<file path="src/rtl/draw_scheduler.sv">
// draw_scheduler: sequences entity slots through per-class sprite drawers onto one framebuffer port
//
// On frame_start (IDLE) the entity table and slot classes are snapshotted. Each slot is
// then scanned in order. Inactive slots and slots with an out-of-range class are skipped.
// Every other slot is handed to its class drawer with a one-cycle start pulse, and
// that drawer's pixel stream is routed to the framebuffer port until it signals done.
//
// Ports:
//   clk, reset_n      clock, synchronous active-low reset
//   frame_start       one-cycle frame request (ignored unless idle)
//   entities          packed entity table, slot i at [i*ENTITY_SIZE +: ENTITY_SIZE]
//   slot_class        packed drawer class per slot
//   d_start           one-hot start pulse to the drawers
//   d_entity          entity word for the current drawer (registered)
//   d_x/d_y/d_color/d_plot/d_done   per-drawer pixel stream and done
//   x/y/color/plot    muxed pixel stream, zero outside WAIT
//   busy              high whenever not IDLE
//   frame_done        one-cycle end-of-frame pulse
//   drawn_count       entities drawn in the last completed frame
//   timeout_err       sticky watchdog flag
//
// Optional feature: define DRAW_SCHED_TIMEOUT_EN to build a WAIT watchdog of
// TIMEOUT_CYCLES. Without it, timeout_err reads 0 and WAIT waits indefinitely.
module draw_scheduler #(
   parameter int ENTITY_SIZE    = 34,
   parameter int NUM_CLASSES    = 3,
   parameter int MAX_SLOTS      = 16,
   parameter int CLS_W          = (NUM_CLASSES > 1) ? $clog2(NUM_CLASSES) : 1,
   parameter int COORD_W        = 10,
   parameter int COLOR_W        = 3,
   parameter int TIMEOUT_CYCLES = 4096
) (
   input  logic                               clk,
   input  logic                               reset_n,
   input  logic                               frame_start,
   input  logic [MAX_SLOTS*ENTITY_SIZE-1:0]   entities,
   input  logic [MAX_SLOTS*CLS_W-1:0]         slot_class,
   output logic [NUM_CLASSES-1:0]             d_start,
   output logic [ENTITY_SIZE-1:0]             d_entity,
   input  logic [NUM_CLASSES*COORD_W-1:0]     d_x,
   input  logic [NUM_CLASSES*COORD_W-1:0]     d_y,
   input  logic [NUM_CLASSES*COLOR_W-1:0]     d_color,
   input  logic [NUM_CLASSES-1:0]             d_plot,
   input  logic [NUM_CLASSES-1:0]             d_done,
   output logic [COORD_W-1:0]                 x,
   output logic [COORD_W-1:0]                 y,
   output logic [COLOR_W-1:0]                 color,
   output logic                               plot,
   output logic                               busy,
   output logic                               frame_done,
   output logic [$clog2(MAX_SLOTS+1)-1:0]     drawn_count,
   output logic                               timeout_err
);
   localparam int IDX_W = (MAX_SLOTS > 1) ? $clog2(MAX_SLOTS) : 1;
   localparam int CNT_W = $clog2(MAX_SLOTS+1);
   localparam logic [IDX_W-1:0] LAST = IDX_W'(MAX_SLOTS-1);
   localparam logic [CLS_W:0]   NCLS = (CLS_W+1)'(NUM_CLASSES);

   typedef enum logic [2:0] {IDLE, SCAN, START, WAIT, FDONE} state_t;
   state_t state, state_nx;

   logic [MAX_SLOTS*ENTITY_SIZE-1:0] snap_ent;
   logic [MAX_SLOTS*CLS_W-1:0]       snap_cls;
   logic [IDX_W-1:0]                 idx;
   logic [CNT_W-1:0]                 count;
   logic [CLS_W-1:0]                 cls;
   logic [ENTITY_SIZE-1:0]           cur_ent;
   logic [CLS_W-1:0]                 cur_cls;
   logic                             cur_ok, last, done_hit, expire, adv;
   logic [COORD_W-1:0]               dx [NUM_CLASSES];
   logic [COORD_W-1:0]               dy [NUM_CLASSES];
   logic [COLOR_W-1:0]               dc [NUM_CLASSES];

   for (genvar i = 0; i < NUM_CLASSES; i++) begin : g_unpack
      assign dx[i] = d_x[i*COORD_W +: COORD_W];
      assign dy[i] = d_y[i*COORD_W +: COORD_W];
      assign dc[i] = d_color[i*COLOR_W +: COLOR_W];
   end

   // A slot is drawable only if its active bit is set and its class names a real drawer.
   assign cur_ent  = snap_ent[idx*ENTITY_SIZE +: ENTITY_SIZE];
   assign cur_cls  = snap_cls[idx*CLS_W +: CLS_W];
   assign cur_ok   = cur_ent[ENTITY_SIZE-1] && ({1'b0, cur_cls} < NCLS);
   assign last     = idx == LAST;
   assign done_hit = (state == WAIT) && d_done[cls];
   assign adv      = done_hit || expire;

`ifdef DRAW_SCHED_TIMEOUT_EN
   localparam int WD_W = $clog2(TIMEOUT_CYCLES+1);
   logic [WD_W-1:0] wd;
   logic            t_err;
   // wd is zero on the first WAIT cycle, so expiry lands on the TIMEOUT_CYCLES-th WAIT cycle.
   assign expire      = (state == WAIT) && !d_done[cls] && (wd == WD_W'(TIMEOUT_CYCLES-1));
   assign timeout_err = t_err;
   always_ff @(posedge clk) begin
      if (!reset_n) begin
         wd    <= '0;
         t_err <= 1'b0;
      end else begin
         wd <= (state == WAIT) ? wd + 1'b1 : '0;
         if (expire) t_err <= 1'b1;
      end
   end
`else
   assign expire      = 1'b0;
   assign timeout_err = 1'b0;
`endif

   always_ff @(posedge clk) begin
      if (!reset_n) begin
         state       <= IDLE;
         snap_ent    <= '0;
         snap_cls    <= '0;
         idx         <= '0;
         count       <= '0;
         cls         <= '0;
         d_entity    <= '0;
         drawn_count <= '0;
      end else begin
         state <= state_nx;
         if (state == IDLE && frame_start) begin
            snap_ent <= entities;
            snap_cls <= slot_class;
            idx      <= '0;
            count    <= '0;
         end
         if (state == SCAN && cur_ok) begin
            d_entity <= cur_ent;
            cls      <= cur_cls;
         end
         if (((state == SCAN && !cur_ok) || adv) && !last) idx <= idx + 1'b1;
         if (done_hit) count <= count + 1'b1;
         if (state == FDONE) drawn_count <= count;
      end
   end

   always_comb begin
      state_nx = state;
      case (state)
         IDLE:    state_nx = frame_start ? SCAN : IDLE;
         SCAN:    state_nx = cur_ok ? START : (last ? FDONE : SCAN);
         START:   state_nx = WAIT;
         WAIT:    state_nx = adv ? (last ? FDONE : SCAN) : WAIT;
         FDONE:   state_nx = IDLE;
         default: state_nx = IDLE;
      endcase
   end

   always_comb begin
      d_start    = (state == START) ? (NUM_CLASSES'(1) << cls) : '0;
      x          = (state == WAIT) ? dx[cls] : '0;
      y          = (state == WAIT) ? dy[cls] : '0;
      color      = (state == WAIT) ? dc[cls] : '0;
      plot       = (state == WAIT) && d_plot[cls];
      busy       = state != IDLE;
      frame_done = state == FDONE;
   end
endmodule

</file>
<file path="config.mk">
export PLATFORM = asap7
export DESIGN_NAME = draw_scheduler
export DESIGN_NICKNAME = d
export VERILOG_FILES = /design/src/rtl/draw_scheduler.sv
export SDC_FILE = /design/constraint.sdc
export NUM_CORES = 1
export LEC_CHECK = 0
export BUFFER_PORTS_ARGS = -buffer_cell BUFx2_ASAP7_75t_R
export CAP_MARGIN = 20
export CORE_MARGIN = 2
export CORE_UTILIZATION = 50
export CORNER = BC
export DETAILED_ROUTE_END_ITERATION = 8
export PLACE_DENSITY = 0.81
export SYNTH_ARGS = -nofsm -noshare
export SYNTH_HDL_FRONTEND = slang
export SYNTH_SLANG_ARGS = --single-unit
</file>
<file path="constraint.sdc">
# times in ps, capacitances in fF
create_clock -name clk -period 295 [get_ports clk]
set_clock_uncertainty 5 [all_clocks]
set_input_delay 0 -clock clk [delete_from_list [all_inputs] [get_ports clk]]
set_output_delay 0 -clock clk [all_outputs]
set_load 2 [all_outputs]
</file>
### Word-level counts from Yosys, hierarchy flattened

Index checks and enable logic that the tools add are counted.

* $lt $le $gt $ge: 3
* equality and inequality tests: 5
* reductions and logical operators: 14
* multiply operators: 1
* mux-type cells: 26
* add/subtract/negate cells: 2
* shift operators: 3
* bitwise operators: 1

Operators with widths (count)
* indexed part select 544 x 11 -> 34 bit: 1
* 2-to-1 mux 10 bit: 6
* binary-select mux 10 bit (select 2 bit): 2
* indexed part select 32 x 6 -> 2 bit: 1
* 2-to-1 mux 3 bit: 7
* case mux 3 bit (4 select lines): 1
* 2-to-1 mux 5 bit: 2
* multiplier 4 x 5 -> 9 bit (second input constant): 1
* 2-to-1 mux 4 bit: 2
* logical AND 1 bit: 7
* binary-select mux 3 bit (select 2 bit): 1
* == test 3 x 2 -> 1 bit (second input constant): 2
* adder 5 x 1 -> 5 bit (second input constant): 1
* adder 4 x 1 -> 4 bit (second input constant): 1
* binary-select mux 1 bit (select 2 bit): 2
* == test 4 bit (second input constant): 1
* nonzero test 2 bit: 2
* == test 3 x 1 -> 1 bit (second input constant): 1
* == test 3 bit (second input constant): 1
* greater-or-equal comparator 3 bit (second input constant): 1
* logical NOT 3 bit: 1
* less-than comparator 2 x 3 -> 1 bit (second input constant): 1
* 2-to-1 mux 1 bit: 3
* inverter 2 -> 3 bit: 1
* other kinds (5): 6

* output and inout port bits: 69
* logic and storage cells: 63
* bits of input ports: 654
* flip-flop bits (word level): 629

### Longest topological paths before layout

Gate-level depths: netlist of run 1.

* word-level depth: 8
* mapped depth: 11
* mapped depth without buffers: 7

### Least setup slack after synthesis of run 1

No wires, ideal clock.

* kind: flip-flop to flip-flop
* start point: reg idx[0]
* end point: reg state[1]
* arrival time: 246.6 ps
* path slack: 28.2 ps
* cell stages (with the launch flop): 11
* clock period less this slack: 266.8 ps
* path through: DFFHQNx1 -> BUFx6f -> BUFx6f -> OA211x2 -> OA33x2 -> AND4x1 -> OR4x1 -> BUFx6f -> INVx2 -> BUFx2 -> OA211x2

* longest elaborated chain between the ends: 5

RTL lines
* start, declared: RTL line 64 `logic [IDX_W-1:0] idx;`
* start signal, assigned: RTL line 131 `if (((state == SCAN && !cur_ok) || adv) && !last) idx <= idx + 1'b1;`
* multiplier 4 x 5 -> 9 bit / indexed part select 32 x 6 -> 2 bit (equally long branches): RTL line 81, 82
* indexed part select 544 x 11 -> 34 bit / less-than comparator 2 bit (equally long branches): RTL line 81, 83
* logical AND 1 bit (*): RTL line 83 `assign cur_ok = cur_ent[ENTITY_SIZE-1] && ({1'b0, cur_cls} < NCLS);`
* 2-to-1 mux 3 bit (*): RTL line 141 `SCAN: state_nx = cur_ok ? START : (last ? FDONE : SCAN);`
* case mux 3 bit (4 select lines) (*): RTL line 139 `case (state)`
* end signal, assigned: RTL line 120 `state <= state_nx;`
* end, declared: RTL line 60 `state_t state, state_nx;`

Every way passes the cells marked *; elsewhere a longest branch is shown, timed or not.
A chain may end at the register's enable or synchronous reset.

### Worst setup path after layout of run 1

* start point: reg state[2]
* end point: reg snap_ent[384]

* longest elaborated chain between the ends: 2

RTL lines
* logical NOT 3 bit: RTL line 121 `if (state == IDLE && frame_start) begin`
* logical AND 1 bit: RTL line 121
* end signal, assigned: RTL line 122 `snap_ent <= entities;`
* end, declared: RTL line 62 `logic [MAX_SLOTS*ENTITY_SIZE-1:0] snap_ent;`

No other way between the ends.

==> out/qor.csv, run 1 <==
metric;value;unit
most used cell, CP;BUFx2;
root buffer cell;BUFx8;
drt drc;0;
Final Non-Filler Cells;6298;
Mean Syn Cell Area;0.128;µm²
Setup WS pre-CTS;-0.770;ps
GRT overflow;0;
Post-Syn Area;450;µm²
worst setup slack after layout;-26.6;ps
Hold Slack;-43.8;ps
WL/cell;3.17;µm
Avg Vias per Cell;7.85;
Clock Sinks;629;
compound-gate portion of the synthesized area;28.0;%
PwrDens;16000;nW/µm²
crit path max-delay cell type;DFFHQNx1;
largest net degree at the start of global routing;107;
M3 wire length;9.64;mm
Port Buf Inserts;721;
first-pass GRT wire length;22.2;mm
vias;49458;
Die H;34.0;µm
Static Leakage;444;nW
Design Power;10.5;mW
global placer's final weighted congestion;0.609;
core area;889;µm²
Slew Viols, Final;0;
Buffers & Inverters on Critical Path;3;
crit path kind;flop to flop;
largest family of logic cells by synthesized area;compound AO/OA/AOI/OAI gates;
M4 routed WL;3.44;mm
Yosys warning count;1;
# diodes;0;
Yosys top cell by area;DFFHQNx1;
placed cells;4304;
failing checks;hold timing, setup timing;
post-DP HPWL;11.1;mm
Die Area;1150;µm²
Critical Path Source Type;flop;
Clock Tree Buf Depth;3;
post-layout util;74.0;%
Max Cap Viol;0;
CP peak stage delay;54;ps
# IOs;723;
Critical Path RT;358;ps
post-synth top area share;40.8;%
synth top area cells;DFFHQNx1, OA211x2, NAND2x1;
Arr. time, crit path;385;ps
Slew Limit Headroom;21.6;%
commonest non-fill, non-tap cell in the layout;BUFx2;
row count;110;
sequential share of the synthesized area;40.8;%
CP delay by family, top;simple AND/OR/NAND/NOR gates;
XOR/XNOR share of the synthesized area;0;%
simple-gate share of the synthesized area;22.1;%
clock latency at the later pin of the worst-skew pair;80;ps
vias in the first global route;36186;
Reg clk slew, reported paths;15;ps
final antenna-violating net count;0;
DRT Wirelength;20.0;mm
Hold Violations, Final;350;
Hold Path Class;primary input to flop;
ratio of cells with drive above 1 in the final layout;68.6;%
Initial Util;50.6;%
most frequent cells in the layout;BUFx2, OA211x2, DFFHQNx1;
CTS Buf Count;35;
Die Width;34.0;µm
Synth Net Count;4176;
status;finished, violations left;
Total Routing Usage GR;15.4;%
Tmin final;322;ps
count of final setup violators;86;
CTS H-tree depth;2;
Area growth syn-to-layout;46.3;%
M2 wire length;5.18;mm
Synth Register Bits;629;
Adder-Cell Fraction of Synth Area;0;%
Worst-Margin Slew;251;ps
DR iter-0 viols;1686;
Unique masters post-synth;35;
Worst setup EP type;flop;
CTS tree;done;
critical path fanouts, max;88;
f_max;3110;MHz
Critical Path, Cell by Cell;AND3x1 -> NAND2x2 -> BUFx6f -> OR2x2 -> BUFx2 -> OA211x2 -> BUFx2;
Cells after Synth;3522;
period utilization;109;%
worst vdd ir;8.21;mV
fin nets;6650;
First-pass DRT Iterations;5;
[layout make-up]
type	instances	area (µm²)
Clock inverter	9	1.68
Timing Repair Buffer	2781	210
Clock buffer	54	14.3
Tie cell	1	0.0437
Multi-Input combinational cell	2210	225
Tap cell	276	8.05
Inverter	338	14.8
Fill cell	3011	231
Sequential cell	629	183
[flip-flops by register name (all words and copies together) (netlist names)]
signal       flops
cls              2
count            5
d_entity        34
drawn_count      5
idx              4
snap_cls        32
snap_ent       544
state            3
[cell usage after synthesis]
master	count
AND2x2	70
AND2x4	1
AND3x1	42
AND4x1	3
AND5x1	1
AO211x2	12
AO21x1	100
AO221x1	1
AO22x1	25
AO31x2	1
AO32x1	1
AO33x2	4
AOI211x1	16
AOI21x1	4
AOI22x1	2
BUFx2	313
BUFx3	22
BUFx4f	2
BUFx6f	7
DFFHQNx1	629
INVx1	335
INVx2	3
NAND2x1	551
NOR2x1	42
NOR3x1	2
OA211x2	891
OA21x2	11
OA31x2	1
OA33x2	4
OAI21x1	3
OR2x2	282
OR3x1	136
OR4x1	3
OR5x1	1
TIELOx1	1
[worst reg2reg max path, stage by stage (launching register included)]
cell	delay, ps
DFFHQNx1	54
AND3x1	40
NAND2x2	23
BUFx6f	27
OR2x2	110
BUFx2	16
OA211x2	25
BUFx2	15
[path summary, 6_finish.rpt]
kind                                   from                    endpoint  slack, ps  cells after the start
setup / recovery        state[2]$_SDFF_PN0_  snap_ent[384]$_SDFFE_PN0P_        -27                      7
hold / removal                entities[270]  snap_ent[270]$_SDFFE_PN0P_        -44                      3
setup reg to reg        state[2]$_SDFF_PN0_  snap_ent[384]$_SDFFE_PN0P_        -27                      7
hold reg to reg   d_entity[33]$_SDFFE_PN0P_   d_entity[33]$_SDFFE_PN0P_         44                      2
[where the power goes]
part           switching, mW  internal (mW)  total (mW)
Clock                   1.28           1.39        2.66
Sequential             0.280           3.81        4.09
Combinational           1.68           2.09        3.77
[layer usage]
| metal | global-route usage [%] | vias up | part of all wire [%] |
|---|---|---|---|
| M1 | - | 17104 | - |
| M2 | 33.6 | 25007 | 26 |
| M3 | 30.1 | 6145 | 48 |
| M4 | 6.26 | 1171 | 17 |
| M5 | 5.85 | 21 | 8.3 |
| M6 | 0 | 10 | 0.065 |
| M7 | 0 | - | 0.13 |
[repair_timing]
action | in CTS | in global routing
setup buffers | 0 | 3
pin swaps | 0 | 10
setup endpoints to repair | 2 | 23
hold buffers | 876 | 1052
hold endpoints to repair | 597 | 589
resized for setup | 1 | 8
[logic make-up (layout without fill, tap and decap cells)]
| kind of cell | count (synthesis) | in the layout |
|---|---|---|
| simple gates | 1134 | 1134 |
| compound gates | 1076 | 1076 |
| buf+inv | 682 | 3182 |
| flops | 629 | 629 |
| other cells | 1 | 1 |
[stage by stage]
stage               instance area, µm²  TNS, ps
CTS                                580        0
finish                             657     -844
detailed placement                 500    -1.48
floorplan                          450        0
global placement                   500    -5.32
global route                       657    -55.2
(Power assumes the default switching activity.)
==> run 2, diff against run 1 <==
--- a/config.mk
+++ b/config.mk
@@ -11,7 +11,8 @@
 export CORE_UTILIZATION = 50
 export CORNER = BC
 export DETAILED_ROUTE_END_ITERATION = 8
-export PLACE_DENSITY = 0.81
+export GPL_TIMING_DRIVEN = 0
+export PLACE_DENSITY = 0.74
 export SYNTH_ARGS = -nofsm -noshare
 export SYNTH_HDL_FRONTEND = slang
 export SYNTH_SLANG_ARGS = --single-unit
==> run 2 against run 1 <==
  * The flow still finishes with violations (hold timing, setup timing)
  * Final area up 2.7%
  * Hold slack better by 3.5 ps
  * Clock-buffer cell count is 5 lower
  * Register-to-register slack better by 23 ps
  * Sequential share of layout area shrank 0.75 points
  * Cell count grew 4.9%
  * Critical endpoint is now d_entity[13]$_SDFFE_PN0P_
  * Largest power group unchanged
==> out/qor.csv, run 2 (synthesized netlist as in run 1, its figures left out) <==
metric;value;unit
Arr. time, crit path;362;ps
root buffer cell;BUFx8;
vias in the first global route;37998;
CTS H-tree depth;2;
post-DP HPWL;12.7;mm
area of the multi-input gates;225;µm²
clock latency at the later pin of the worst-skew pair;80;ps
Clock Tree Buf Depth;3;
DR iter-0 viols;1504;
Critical Path Source Type;flop;
Slew Limit Headroom;75.6;%
PwrDens;15500;nW/µm²
Reg area;183;µm²
period utilization;101;%
Die H;34.0;µm
worst vdd ir;6.71;mV
# diodes;0;
CTS Buf Count;35;
# IOs;723;
drt drc;0;
Setup WS pre-CTS;-20.4;ps
core area;889;µm²
Top reg by flops;snap_ent;
Die Area;1150;µm²
Initial Util;50.6;%
Worst setup EP type;flop;
most frequent cells in the layout;BUFx2, OA211x2, DFFHQNx1;
Static Leakage;454;nW
max reg flops;544;
DRT Wirelength;20.0;mm
CTS tree;done;
Fillers;3651;
RSZ-0062 raised after global routing;yes;
global placer's final weighted congestion;0.640;
first-pass GRT wire length;23.2;mm
critical path fanouts, max;10;
Max Cap Viol;0;
f_max;3350;MHz
worst setup slack after layout;-3.52;ps
Reg clk slew, reported paths;21;ps
commonest non-fill, non-tap cell in the layout;BUFx2;
crit path kind;flop to flop;
GRT overflow;0;
count of final setup violators;8;
First-pass DRT Iterations;5;
Die Width;34.0;µm
Slew Viols, Final;0;
Worst-Margin Slew;78.2;ps
Port Buf Inserts;720;
Tmin final;299;ps
fin nets;6960;
status;finished, violations left;
failing checks;hold timing, setup timing;
Hold Slack;-40.4;ps
Area growth syn-to-layout;50.2;%
Hold Violations, Final;252;
Top Registers;snap_ent (544), d_entity (34), snap_cls (32);
largest net degree at the start of global routing;27;
row count;110;
R2R setup slack;-4;ps
vias;50526;
final antenna-violating net count;0;
ratio of cells with drive above 1 in the final layout;70.1;%
WL/cell;3.03;µm
Total Routing Usage GR;16.4;%
Clock Sinks;629;
Critical Path RT;358;ps
Hold Path Class;primary input to flop;
Avg Vias per Cell;7.65;
run 2: cell count changes in the layout (fill, tap and decap cells not counted), sizes merged:
cell | before | now
CKINVDC | 3 | 2
INV | 344 | 350
BUF | 2835 | 3140
run 2: final timing paths:
kind	from	end	depth (start not counted)
worst max-delay path	idx[0]$_SDFFE_PN0P_	d_entity[13]$_SDFFE_PN0P_	11
worst min-delay path	entities[79]	snap_ent[79]$_SDFFE_PN0P_	4
worst max register to register	idx[0]$_SDFFE_PN0P_	d_entity[13]$_SDFFE_PN0P_	11
worst min register to register	d_entity[33]$_SDFFE_PN0P_	d_entity[33]$_SDFFE_PN0P_	2
run 2: where the power goes:
group / total, mW / switching, mW / internal [mW]
logic: 3.78 / 1.71 / 2.07
registers: 4.07 / 0.260 / 3.81
clock network: 2.63 / 1.27 / 1.36
total: 10.5 / 3.24 / 7.23
run 2: stage by stage:
step / total power, mW / cell area, µm² / TNS, ps / cells / util (%)
5_1_grt: 10.6 / 675 / -15.0 / 6608 / 76.0
3_3_place_gp: 6.90 / 510 / -586 / 4518 / 57.4
2_1_floorplan: 6.29 / 450 / 0 / 3522 / -
4_1_cts: 9.75 / 593 / -1.52 / 5502 / 66.8
3_5_place_dp: 6.92 / 510 / -581 / 4518 / 57.4
6_report: 10.5 / 675 / -11.1 / 6608 / 76.0
run 2: layout make-up:
cell class	count	area share (%)
repair buffers	2747	29.7
flip-flops and latches	629	27.2
well taps	276	1.19
inverters	338	2.20
clock inverters	14	0.268
tie cells	1	0.00648
clock buffers	49	2.04
multi-input cells	2210	33.4
plain buffers	344	4.09
run 2: per-layer routing:
layer	wire length [µm]	track usage (%)	up-vias
M1	-	-	17724
M2	5700	35.0	25963
M3	9660	32.7	5706
M4	3300	7.36	1113
M5	1330	4.94	18
M6	13	0	2
M7	5	0.0482	-
run 2: worst max-delay path, stage by stage, from the launching register on:
cell and delay [ps]:
DFFHQNx1 43, BUFx6f 19, BUFx12f 16, BUFx12f 18
BUFx12f 18, BUFx12f 17, NAND2x1 9, OA211x2 29
OR3x1 28, AND3x1 21, OR3x1 21, OA211x2 25
run 2: repair_timing:
action | in CTS | in global routing
resized for setup | 21 | 39
setup buffers | 1 | 3
hold endpoints to repair | 585 | 532
setup endpoints to repair | 36 | 37
pin swaps | 0 | 10
hold buffers | 920 | 1103
==> run 3, diff against run 2 <==
--- a/config.mk
+++ b/config.mk
@@ -12,7 +12,7 @@
 export CORNER = BC
 export DETAILED_ROUTE_END_ITERATION = 8
 export GPL_TIMING_DRIVEN = 0
-export PLACE_DENSITY = 0.74
+export PLACE_DENSITY_LB_ADDON = 0.25
 export SYNTH_ARGS = -nofsm -noshare
 export SYNTH_HDL_FRONTEND = slang
 export SYNTH_SLANG_ARGS = --single-unit
==> run 3 against run 2 <==
  * The flow still finishes with violations (hold timing, setup timing)
  * Cell count about the same
  * Combinational power is essentially flat
  * First-iteration DRC count fell by 9.2%
  * Clock power is 2% lower
  * Sequential cell count unchanged
  * Core utilization decreased by 0.11 points
  * Wire length shrank 2.5%
  * Via count shrank 1.1%
  * Critical path depth unchanged
  * Final area down 0.15%
  * Sequential power is essentially flat
==> out/qor.csv, run 3 (synthesized netlist as in run 1, its figures left out) <==
metric;value;unit
Final Non-Filler Cells;6607;
Placed Area;510;µm²
Max Cap Viol;0;
Critical Path Source Type;flop;
vias in the first global route;37827;
Hold Path Class;primary input to flop;
Arr. time, crit path;362;ps
Worst setup EP type;flop;
ratio of cells with drive above 1 in the final layout;70.1;%
max reg flops;544;
post-DP HPWL;12.7;mm
Initial Util;50.6;%
Worst-Margin Slew;77.2;ps
placed cells;4518;
Buffers & Inverters on Critical Path;5;
f_max;3370;MHz
Slew Limit Headroom;75.9;%
period utilization;101;%
design area;674;µm²
Tmin final;297;ps
Reg clk slew, reported paths;22;ps
Critical Path RT;360;ps
post-layout util;75.9;%
most used cell, CP;BUFx6f;
drt drc;0;
CP delay by family, top;buffers and inverters;
failing checks;hold timing, setup timing;
Top Registers;snap_ent (544), d_entity (34), snap_cls (32);
largest net degree at the start of global routing;26;
CTS H-tree depth;2;
Clock Tree Buf Depth;3;
crit path kind;flop to flop;
commonest non-fill, non-tap cell in the layout;BUFx2;
count of final setup violators;4;
Die Width;34.0;µm
Avg Vias per Cell;7.57;
# IOs;723;
PwrDens;15500;nW/µm²
clock latency at the later pin of the worst-skew pair;81;ps
Design Power;10.4;mW
Total Routing Usage GR;16.4;%
Setup WS pre-CTS;-25.8;ps
First-pass DRT Iterations;5;
Die Area;1150;µm²
Area growth syn-to-layout;50.0;%
root buffer cell;BUFx8;
Die H;34.0;µm
Fin Setup TNS;-3.95;ps
Hold Slack;-41.5;ps
DRT Wirelength;19.5;mm
status;finished, violations left;
Port Buf Inserts;720;
Top reg by flops;snap_ent;
row count;110;
CP peak stage delay;44;ps
Hold Violations, Final;267;
CTS Buf Count;35;
worst vdd ir;7.71;mV
RSZ-0062 raised after global routing;yes;
# diodes;0;
GRT overflow;0;
Critical Path, Cell by Cell;BUFx6f -> BUFx6f -> BUFx12f -> BUFx6f -> BUFx4f -> NAND2x1 -> OA211x2 -> OR3x1 -> AND3x1 -> OR3x1 -> OA211x2;
CTS tree;done;
DR iter-0 viols;1366;
fin nets;6959;
final antenna-violating net count;0;
global placer's final weighted congestion;0.640;
vias;49990;
WL/cell;2.95;µm
critical path fanouts, max;10;
most frequent cells in the layout;BUFx2, OA211x2, DFFHQNx1;
worst setup slack after layout;-1.72;ps
Slew Viols, Final;0;
Clock Sinks;629;
crit path max-delay cell type;DFFHQNx1;
Static Leakage;453;nW
core area;889;µm²
Fillers;3614;
first-pass GRT wire length;23.2;mm
## run 3: area by class of cell
cell class	instances	area (µm²)	share of cell area, %
Multi-Input combinational cell	2210	225	33.4
Buffer	344	27.4	4.06
Tie cell	1	0.0437	0.00649
Timing Repair Buffer	2746	200	29.7
Clock inverter	12	1.36	0.201
Inverter	338	14.9	2.20
Clock buffer	51	13.7	2.03
Tap cell	276	8.05	1.19
Sequential cell	629	183	27.2
## run 3: per-layer routing
metal	routed length, µm	part of all wire [%]	up-vias	track usage [%]
M1	-	-	17722	-
M2	5700	29	25702	35.8
M3	9230	47	5467	31.8
M4	3210	16	1043	6.94
M5	1320	6.8	39	5.64
M6	12	0.062	17	0
M7	34	0.17	-	0
## run 3: path summary, 6_finish.rpt
kind	from	endpoint	cells after the start	slack (ps)
max	idx[0]$_SDFFE_PN0P_	d_entity[20]$_SDFFE_PN0P_	11	-2
min	entities[134]	snap_ent[134]$_SDFFE_PN0P_	3	-41
max reg2reg	idx[0]$_SDFFE_PN0P_	d_entity[20]$_SDFFE_PN0P_	11	-2
min reg2reg	d_entity[6]$_SDFFE_PN0P_	d_entity[6]$_SDFFE_PN0P_	2	47
## run 3: worst register-to-register path, stage by stage (launching register included)
cell and delay [ps]:
DFFHQNx1 44, BUFx6f 18, BUFx6f 17, BUFx12f 25, BUFx6f 21, BUFx4f 29
NAND2x1 13, OA211x2 28, OR3x1 26, AND3x1 21, OR3x1 21, OA211x2 25
## run 3: repair_timing
action | in CTS | in global routing
setup buffers | 1 | 2
hold buffers | 920 | 1103
setup endpoints to repair | 40 | 36
endpoints found under the hold margin | 585 | 549
resized for setup | 26 | 29
pin swaps | 0 | 5
## run 3: power breakdown
part | switching [mW] | leakage, nW | total, mW | internal [mW]
Combinational | 1.70 | 337 | 3.78 | 2.08
Clock | 1.25 | 14.4 | 2.58 | 1.33
Sequential | 0.256 | 101 | 4.07 | 3.81
Total | 3.21 | 453 | 10.4 | 7.21
